[src/rtl/mcu_int_controller.sv]
// mcu_int_controller: prioritising interrupt controller with eight edge-triggered sources.
// The sources are split into two groups that drive INT0 and INT1. Each group has its own
// request/acknowledge/end-of-interrupt sequencer.
// Optional feature: define MCU_INTC_POLARITY_EN to add the per-source polarity register
// at offset 4. Without it, every source triggers on a rising edge.
module mcu_int_controller #(
    parameter int NUM_SRC   = 8,
    parameter int INT0_SRCS = 4
) (
    input  logic        CLK,
    input  logic        RESET,
    input  logic [7:0]  INTS,
    input  logic        SEL,
    input  logic [2:0]  ADDR,
    input  logic        RD,
    input  logic        WR,
    input  logic [15:0] WDATA,
    output logic [15:0] RDATA,
    input  logic        INT_ACK0,
    input  logic        INT_ACK1,
    output logic        INT0,
    output logic        INT1
);

    typedef enum logic [1:0] {ST_IDLE, ST_REQ, ST_SVC} state_t;

    // Bit mask with the lowest n bits set.
    function automatic logic [7:0] low_mask(input int n);
        logic [7:0] m;
        m = '0;
        for (int i = 0; i < 8; i++) begin
            if (i < n) m[i] = 1'b1;
        end
        return m;
    endfunction

    localparam logic [7:0] VALID_MASK = low_mask(NUM_SRC);
    localparam logic [7:0] GRP0_MASK  = low_mask(INT0_SRCS) & VALID_MASK;
    localparam logic [7:0] GRP1_MASK  = ~low_mask(INT0_SRCS) & VALID_MASK;

    logic [7:0]  s1_reg, s2_reg, s3_reg;
    logic [7:0]  pend_reg, pend_next;
    logic [7:0]  mask_reg;
    logic [7:0]  pol_val;
    logic [7:0]  edge_det;
    logic [15:0] rdata_reg, rd_mux;
    logic        wr_en, rd_en;
    logic [7:0]  w1c_bits;
    logic [1:0]  eoi_bits;
    logic [1:0]  int_bits, svc_bits;
    logic [2:0]  vec_bits [2];
    logic [7:0]  ack_clr  [2];
    logic        unused_wdata;

    assign wr_en        = SEL & WR;
    assign rd_en        = SEL & RD;
    assign w1c_bits     = (wr_en && ADDR == 3'd0) ? WDATA[7:0] : 8'h00;
    assign eoi_bits     = (wr_en && ADDR == 3'd3) ? WDATA[1:0] : 2'b00;
    assign unused_wdata = &{1'b0, WDATA[15:8]};

`ifdef MCU_INTC_POLARITY_EN
    logic [7:0] pol_reg;

    // Polarity register: a 1 selects falling-edge triggering for that source.
    always_ff @(posedge CLK) begin
        if (RESET)                         pol_reg <= '0;
        else if (wr_en && ADDR == 3'd4)    pol_reg <= WDATA[7:0];
    end
    assign pol_val = pol_reg;
`else
    assign pol_val = '0;
`endif

    // Two-flop synchroniser plus one history flop per source.
    always_ff @(posedge CLK) begin
        if (RESET) begin
            s1_reg <= '0;
            s2_reg <= '0;
            s3_reg <= '0;
        end else begin
            s1_reg <= INTS;
            s2_reg <= s1_reg;
            s3_reg <= s2_reg;
        end
    end

    // Edge detection is done under the current polarity. Changing the polarity therefore
    // re-interprets the history flop instead of faking an edge.
    generate
        for (genvar gi = 0; gi < 8; gi++) begin : g_edge
            assign edge_det[gi] = (s2_reg[gi] ^ pol_val[gi]) & ~(s3_reg[gi] ^ pol_val[gi]);
        end
    endgenerate

    // Pending bits: a new edge beats a W1C or an acknowledge clear in the same cycle.
    always_comb begin
        pend_next = ((pend_reg & ~w1c_bits & ~(ack_clr[0] | ack_clr[1])) | edge_det) & VALID_MASK;
    end

    // Pending and mask storage.
    always_ff @(posedge CLK) begin
        if (RESET) begin
            pend_reg <= '0;
            mask_reg <= '0;
        end else begin
            pend_reg <= pend_next;
            if (wr_en && ADDR == 3'd1) mask_reg <= WDATA[7:0];
        end
    end

    // One sequencer per core interrupt input. Inside a group the lowest index wins.
    generate
        for (genvar gi = 0; gi < 2; gi++) begin : g_grp
            localparam logic [7:0] GRP = (gi == 0) ? GRP0_MASK : GRP1_MASK;

            state_t     state_reg, state_next;
            logic [2:0] vec_reg;
            logic       int_reg;
            logic [7:0] req_vec;
            logic       req;
            logic       ack;
            logic [2:0] win_idx;
            logic [7:0] clr_mask;

            assign req_vec = pend_reg & mask_reg & GRP;
            assign req     = |req_vec;
            assign ack     = (gi == 0) ? INT_ACK0 : INT_ACK1;

            // Lowest-index pending and enabled source of this group.
            always_comb begin
                win_idx = 3'd0;
                for (int i = 7; i >= 0; i--) begin
                    if (req_vec[i]) win_idx = 3'(i);
                end
            end

            // Next state and acknowledge clear. Stray ACKs and EOIs fall through unchanged.
            always_comb begin
                state_next = state_reg;
                clr_mask   = '0;
                case (state_reg)
                    ST_IDLE: if (req) state_next = ST_REQ;
                    ST_REQ: begin
                        if (!req) begin
                            state_next = ST_IDLE;
                        end else if (ack) begin
                            state_next = ST_SVC;
                            clr_mask   = 8'b1 << win_idx;
                        end
                    end
                    ST_SVC:  if (eoi_bits[gi]) state_next = ST_IDLE;
                    default: state_next = ST_IDLE;
                endcase
            end

            // State, registered request output and latched vector.
            always_ff @(posedge CLK) begin
                if (RESET) begin
                    state_reg <= ST_IDLE;
                    int_reg   <= 1'b0;
                    vec_reg   <= '0;
                end else begin
                    state_reg <= state_next;
                    int_reg   <= (state_next == ST_REQ);
                    if (state_reg == ST_REQ && req && ack) vec_reg <= win_idx;
                end
            end

            assign ack_clr[gi]  = clr_mask;
            assign int_bits[gi] = int_reg;
            assign svc_bits[gi] = (state_reg == ST_SVC);
            assign vec_bits[gi] = vec_reg;
        end
    endgenerate

    assign INT0 = int_bits[0];
    assign INT1 = int_bits[1];

    // Read multiplexer. Offsets that are write-only or unused read as zero.
    always_comb begin
        rd_mux = '0;
        case (ADDR)
            3'd0:    rd_mux = {8'h00, pend_reg};
            3'd1:    rd_mux = {8'h00, mask_reg};
            3'd2:    rd_mux = {svc_bits[1], vec_bits[1], 4'h0, svc_bits[0], 4'h0, vec_bits[0]};
            3'd4:    rd_mux = {8'h00, pol_val};
            default: rd_mux = '0;
        endcase
    end

    // Read data is registered and held until the next read.
    always_ff @(posedge CLK) begin
        if (RESET)      rdata_reg <= '0;
        else if (rd_en) rdata_reg <= rd_mux;
    end

    assign RDATA = rdata_reg;

endmodule

[config.mk]
export PLATFORM = ihp-sg13g2
export DESIGN_NAME = mcu_int_controller
export DESIGN_NICKNAME = d
export VERILOG_FILES = /design/src/rtl/mcu_int_controller.sv
export SDC_FILE = /design/constraint.sdc
export NUM_CORES = 1
export LEC_CHECK = 0
export ABC_AREA = 1
export CAP_MARGIN = 40
export CORE_MARGIN = 30
export CORE_UTILIZATION = 39
export DETAILED_ROUTE_END_ITERATION = 7
export DONT_BUFFER_PORTS = 1
export SYNTH_ARGS = -nofsm -noshare
export SYNTH_HDL_FRONTEND = slang
export SYNTH_SLANG_ARGS = --single-unit
[constraint.sdc]
create_clock -name CLK -period 0.8 [get_ports CLK]
set_clock_uncertainty 0.05 [all_clocks]
set_input_delay 0.08 -clock CLK [delete_from_list [all_inputs] [get_ports CLK]]
set_output_delay 0.08 -clock CLK [all_outputs]
set_load 0.1 [all_outputs]
### Word level (Yosys, flattened, before mapping)

Cells that the tools add are included.

* flip-flop bits (word level): 68
* input bits: 34
* output and inout port bits: 18
* logic and storage cells: 87

* eq/ne operators: 9
* shift-type cells: 2
* multiplexer cells: 27
* bitwise operators: 25
* reductions and logical operators: 12

Operators by type and width (count)
* two-way mux 8 bit: 7
* one-hot mux 16 bit (3 select lines): 1
* AND 8 bit: 3
* two-way mux 3 bit: 7
* two-way mux 2 bit: 10
* inverter 8 bit: 2
* bitwise OR 8 bit: 2
* left shift 1 x 3 -> 8 bit, first input constant: 2
* one-hot mux 2 bit (3 select lines): 2
* AND 1 bit: 10
* equality test 2 x 1 -> 1 bit, second input constant: 4
* inverter 1 bit: 8
* OR reduction 4 bit: 2
* logical AND 1 bit: 7
* equality test 3 x 2 -> 1 bit, second input constant: 2
* equality test 2 bit, second input constant: 2
* logical NOT 2 bit: 2
* equality test 3 x 1 -> 1 bit, second input constant: 1
* logical NOT 3 bit: 1

### Longest topological paths before layout

Gate-level depths: netlist of run 1.

* depth in word-level cells: 13
* gate-level depth with buffers: 8
* gate-level depth less buffers: 8

### Worst setup path before layout of run 1

No wires, ideal clock.

* path kind: register to register
* start point: reg, netlist name INT1
* end point: reg pend_reg[6]
* setup time: 0.119 ns
* data arrival time: 1.026 ns
* required time: 0.631 ns
* slack: -0.395 ns
* stages on the path, launching flop included: 6
* path buffers: 0
* period minus slack after synthesis: 1.195 ns
* cells stage by stage: dfrbpq_1 nand3_1 nor3_1 nand2_1 nand2_1 nand2_1

RTL lines
* end signal, assigned: RTL line 106 `pend_reg <= pend_next;`
* end, declared: RTL line 42 `logic [7:0] pend_reg, pend_next;`

### Final worst setup path of run 1

* start point: reg g_grp[0].state_reg[1]
* end point: reg pend_reg[3]

* longest elaborated chain between the ends: 6

RTL lines
* start, declared: RTL line 116 `state_t state_reg, state_next;`
* start signal, assigned: RTL line 163 `state_reg <= state_next;`
* equality test 2 x 1 -> 1 bit: RTL line 141 `case (state_reg)`
* two-way mux 8 bit: RTL line 141
* bitwise OR 8 bit: RTL line 97 `pend_next = ((pend_reg & ~w1c_bits & ~(ack_clr[0] | ack_clr[1])) | edge_det) & VALID_MASK;`
* inverter 8 bit: RTL line 97
* AND 8 bit: RTL line 97
* bitwise OR 8 bit: RTL line 97

No other way between the ends.
A chain may end at the register's enable or synchronous reset.

==> results of run 1 <==
kinds of logic (layout without fill, tap and decap cells):
logic type | Yosys count | in the layout | share of synthesized area [%]
compound gates | 66 | 66 | 12.7
buf+inv | 39 | 163 | 5.09
flops | 61 | 61 | 60.8
other cells | 2 | 65 | 0.295
simple gates | 128 | 128 | 21.1
stage by stage:
step / hold WS [ns] / instances / TNS, ns
CTS: -0.238 / 468 / -0.251
global placement: 0.0985 / 407 / -0.0205
floorplan: 0.0894 / 359 / -1.64
finish: -0.241 / 483 / -0.991
global route: -0.255 / 483 / -2.10
detailed placement: 0.0980 / 407 / -0.272
how the worst min path moves through the flow:
stage / from / to / slack (ns) / depth (start not counted)
6_report: RESET / g_grp[1].vec_reg[2]$_SDFFE_PP0P_ / -0.24 / 1
5_1_grt: RESET / s2_reg[6]$_SDFF_PP0_ / -0.26 / 1
4_1_cts: RESET / s2_reg[6]$_SDFF_PP0_ / -0.24 / 1
3_5_place_dp: RESET / s1_reg[6]$_SDFF_PP0_ / 0.1 / 1
3_3_place_gp: RESET / s1_reg[6]$_SDFF_PP0_ / 0.1 / 1
2_1_floorplan: RESET / s3_reg[0]$_SDFF_PP0_ / 0.09 / 1
layout make-up:
| type | instances | area share, % |
|---|---|---|
| flip-flops and latches | 61 | 40.3 |
| clock buffers | 29 | 6.38 |
| inverters | 27 | 2.25 |
| repair buffers | 104 | 20.6 |
| multi-input cells | 194 | 24.0 |
| clock inverters | 3 | 0.218 |
| tie cells | 65 | 6.29 |
power breakdown:
part           internal, mW  switching [mW]  total, mW
clock network          1.68           0.889       2.57
logic                 0.263           0.308      0.571
registers              4.26          0.0352       4.30
metal layers:
metal	up-vias	track usage, %
Metal2	969	10.6
Metal3	63	7.13
Metal5	-	0
Metal4	2	0.139
Metal1	1310	-
cells in the final DEF (no fill, tap or decap):
cell / count
a22oi_1: 9
a21oi_2: 7
dlygate4sd2_1: 1
a21oi_1: 28
inv_4: 2
inv_2: 6
nand3b_1: 1
inv_1: 22
buf_8: 28
nor2_1: 18
tielo: 4
nor3_1: 2
a21o_1: 3
nor2_2: 3
dfrbpq_2: 21
dlygate4sd3_1: 24
dfrbpq_1: 40
nand3_1: 4
nand4_1: 3
nand2_1: 39
buf_1: 62
buf_4: 3
nor2b_1: 30
nor3_2: 4
buf_16: 9
nand2b_1: 6
buf_2: 6
o21ai_1: 19
tiehi: 61
nand2_2: 18
timing repair:
action,CTS,global route
hold buffers,26,2
pin swaps,4,23
resized for setup,36,45
setup endpoints to repair,26,38
endpoints found under the hold margin,52,34
setup buffers,3,16
gates cloned,0,0
==> impl_metrics.ini, run 1 <==
[status]
status = complete, but fails checks
violations = hold timing, fanout limit, setup timing

[yosys]
synth_most_common_cell = dfrbpq_1
yosysTopAreaCellShare_pct = 60.8
ys_dominant_reg_cell = dfrbpq_1
synth_seq_cells = 61
yosysWarningCount = 1
syn_area_per_cell_sq_um = 16.6
syn_inst = 296
yosys.area.top_type = dfrbpq_1
netlist_top_cells_count = 61 x dfrbpq_1, 56 x nand2_1, 35 x a21oi_1, 30 x nor2b_1, 25 x inv_1
synth_area_sq_um = 4920
yosysUniqueCellTypes = 23
yosysSeqAreaShare_pct = 60.8
synth.area.top_cells = dfrbpq_1 61%, nand2_1 8.3%, a21oi_1 6.5%

[sta]
hold_violations = 30
slew_violations = 0
rsz0062_at_grt = yes
holdWs_ns = -0.241
worst_pin_slew_ns = 0.185
maxSlewHeadroom_pct = 92.6
timing.final.crit_share_pct = 112
fmax_mhz = 1110
fin_ws_ns = -0.0980
fin_crit_ns = 0.898
finalSetupViolCount = 26
drv_fanout = 1

[final_layout]
multi_input_area_sq_um = 1800
syn_to_final_growth_pct = 52.6
nFillCells = 615
layout.nets = 504
design_area_sq_um = 7500
seq_area_sq_um = 3030
num_antenna_cells = 0
largest_reg_flops = 12
final_util_pct = 61.2
drive_gt1_share_pct = 22.2

[power]
p_leak_nw = 360
finalPower_mw = 7.44
power_density_nw_per_um2 = 991
peakVddDrop_uv = 25700

[drt]
drc = 0
vias = 2344
drtIter0Drc = 113
wl_metal4_microns = 309
wl_metal3_microns = 4190
avgRoutedWirePerCell_microns = 20.1
vias_per_cell = 4.85
firstDrtPassIters = 4
finalWirelength_microns = 9700
detail-route-antenna-nets = 0
highest_layer = Metal5
wl_metal2_microns = 5200

[placement]
place_ws_ns = -0.0475
port_buffers = 0
place_area_sq_um = 5900
dpl.hpwl_microns = 7030
gp_congestion = 0.550

[clock_network]
clock-sinks = 61
htree_levels = 4
cts_tree = done
root_buffer = buf_4
clk_path_buf_depth = 2
insertion_delay_ns = 0.33
clk_pin_slew_worst_paths_ns = 0.03
cts_buffers = 17

[setup_path]
endpoint = pend_reg[3]$_SDFF_PP0_
critPathLaunch = g_grp[0].state_reg[1]$_SDFF_PP0_
crit_chain = inv_2, nand3_1, nor3_2, nand2_1, nand2_1, nand2_1
worst_path_largest_cell_delay_ns = 0.19
required_ns = 0.96
worst_path_dominant_cell_family = simple AND/OR/NAND/NOR gates
rr_worst_depth = 6
cp.depth = 6
cpMaxStageDelayCell = dfrbpq_2
r2r_setup_slack_ns = -0.1
path_buf_inv = 1
timing.rr.end = pend_reg[3]$_SDFF_PP0_
crit_path_max_fanout = 3
cpMostUsedCell = nand2_1
rr_startpoint = g_grp[0].state_reg[1]$_SDFF_PP0_
cp.arrival_ns = 1.06
start_kind = flip-flop
path_class = reg2reg
worst_setup_path_end_kind = flip-flop

[floorplan]
ios = 52
taps = 0
core-area_sq_um = 12300
start_util_pct = 40.1
die_height_microns = 172
core.rowCount = 29
die_area_sq_um = 29700
fp.dieW_microns = 172

[global_routing]
grtUsageTotal_pct = 4.36
grt_pass1_wl_microns = 14000
antenna_found_initial = 0
grt_pass1_vias = 2288
overflow = 0
grt_max_degree = 34

[run]
drv_cap = 0

[min_path]
hp-class = in2reg
No activity file was read; power rests on OpenSTA's default activity.
==> inputs of run 2 (changes only) <==
==> constraint.sdc (replaced) <==
create_clock -name CLK -period 0.8 [get_ports CLK]
set_clock_uncertainty 0.05 [all_clocks]
set_input_delay 0.08 -clock CLK [delete_from_list [all_inputs] [get_ports CLK]]
set_output_delay 0.08 -clock CLK [all_outputs]
set_load 0.01 [all_outputs]
==> impl_metrics.ini, run 2 (synthesis gave the netlist of run 1 again) <==
[global_routing]
grtUsageTotal_pct = 4.53
overflow = 0
grt_pass1_vias = 2402
grt_max_degree = 34
antenna_found_initial = 0
grt_pass1_wl_microns = 14700

[final_layout]
multi_input_area_sq_um = 1810
num_antenna_cells = 0
nFillCells = 674
layout.nets = 489
largest_reg_flops = 12
drive_gt1_share_pct = 19.5
layout_commonest_cell = tiehi
seq_area_sq_um = 3010
final_util_pct = 56.0
final_cell_mix = 61 x tiehi, 51 x dfrbpq_1, 49 x buf_1, 35 x nand2_1, 30 x nor2b_1
design_area_sq_um = 6870
syn_to_final_growth_pct = 39.6

[sta]
finalSetupViolCount = 8
rsz0062_at_grt = yes
fmax_mhz = 1170
fin_ws_ns = -0.0535
fin_crit_ns = 0.853
holdWs_ns = -0.249
maxSlewHeadroom_pct = 92.4
drv_fanout = 1
slew_violations = 0
timing.final.crit_share_pct = 107
hold_violations = 28
worst_pin_slew_ns = 0.191

[clock_network]
cts_tree = done
clk_path_buf_depth = 2
insertion_delay_ns = 0.33
postCtsHoldBufs = 31
root_buffer = buf_4
clock-sinks = 61
clk_pin_slew_worst_paths_ns = 0.03
htree_levels = 4
cts_buffers = 17

[power]
peakVddDrop_uv = 10800
power_density_nw_per_um2 = 1020
p_leak_nw = 378

[setup_path]
crit_chain = nand2_2, nand2_2, buf_1, nor2_2, nor2_2, nor2b_1, nor2_1, nor2_1
crit_path_max_fanout = 2
path_class = reg2reg
worst_path_dominant_cell_family = simple AND/OR/NAND/NOR gates
cpMaxStageDelayCell = dfrbpq_2
cp.arrival_ns = 1.01
start_kind = flip-flop
worst_setup_path_end_kind = flip-flop
path_buf_inv = 1
required_ns = 0.96
worst_path_largest_cell_delay_ns = 0.19

[status]
status = complete, but fails checks
violations = hold timing, fanout limit, setup timing

[drt]
avgRoutedWirePerCell_microns = 20.9
drtIter0Drc = 60
drc = 0
firstDrtPassIters = 4
vias = 2263
vias_per_cell = 4.96
detail-route-antenna-nets = 0
finalWirelength_microns = 9540

[floorplan]
die_height_microns = 172
ios = 52
start_util_pct = 40.1
taps = 0
die_area_sq_um = 29700
core-area_sq_um = 12300
core.rowCount = 29
fp.dieW_microns = 172

[placement]
dpl.hpwl_microns = 6850
place_area_sq_um = 5740
gp_congestion = 0.550
port_buffers = 0

[run]
drv_cap = 0

[min_path]
hp-class = in2reg
## run 2: changes by cell type in the layout (fill, tap and decap cells not counted), sizes merged
cell,change
buf,-28
dlygate4sd2,+1
## run 2: metal layers
layer | GRT usage, % | wire, microns | up-vias
Metal1 | - | - | 1268
Metal2 | 10.7 | 4850 | 957
Metal4 | 0.0462 | 271 | 0
Metal3 | 7.68 | 4420 | 38
Metal5 | 0 | 0 | -
## run 2: power breakdown
part	total, mW	internal, mW	switching, mW
clock	2.38	1.51	0.862
combinational	0.321	0.165	0.156
sequential	4.29	4.26	0.0364
## run 2: layout make-up
| class | count | share of cell area (%) |
|---|---|---|
| tie | 65 | 6.87 |
| multi-input combinational | 194 | 26.4 |
| clock buffer | 17 | 5.71 |
| timing repair buffer | 89 | 14.5 |
| inverter | 27 | 2.51 |
| clock inverter | 3 | 0.238 |
| sequential | 61 | 43.8 |
## run 2: metrics by stage
step                      setup TNS [ns]  power, mW  hold WS [ns]  worst slack [ns]  cells
final                             -0.166       6.99        -0.249           -0.0535    456
after global routing              -0.825       7.22        -0.268            -0.122    456
after CTS                         -0.361       7.04        -0.239           -0.0407    454
after detailed placement          -0.386       4.55        0.0975           -0.0701    399
after global placement            -0.152       4.54        0.0989           -0.0480    399
after floorplan                  -0.0743       4.48        0.0894           -0.0291    359
## run 2: final timing paths
kind	slack, ns	to	start	depth (start not counted)
worst min register to register	0.20	s2_reg[3]$_SDFF_PP0_	s1_reg[3]$_SDFF_PP0_	1
worst max register to register	-0.05	g_grp[0].vec_reg[1]$_SDFFE_PP0P_	pend_reg[3]$_SDFF_PP0_	8
worst max-delay path	-0.05	g_grp[0].vec_reg[1]$_SDFFE_PP0P_	pend_reg[3]$_SDFF_PP0_	8
worst min-delay path	-0.25	g_grp[1].state_reg[1]$_SDFF_PP0_	RESET	1
## run 2: what timing repair did
item                                    in CTS  in global routing
setup buffers                                4                  7
endpoints found under the setup margin      14                 37
resized for setup                           20                 44
pin swaps                                    9                 20
endpoints found under the hold margin       55                 28
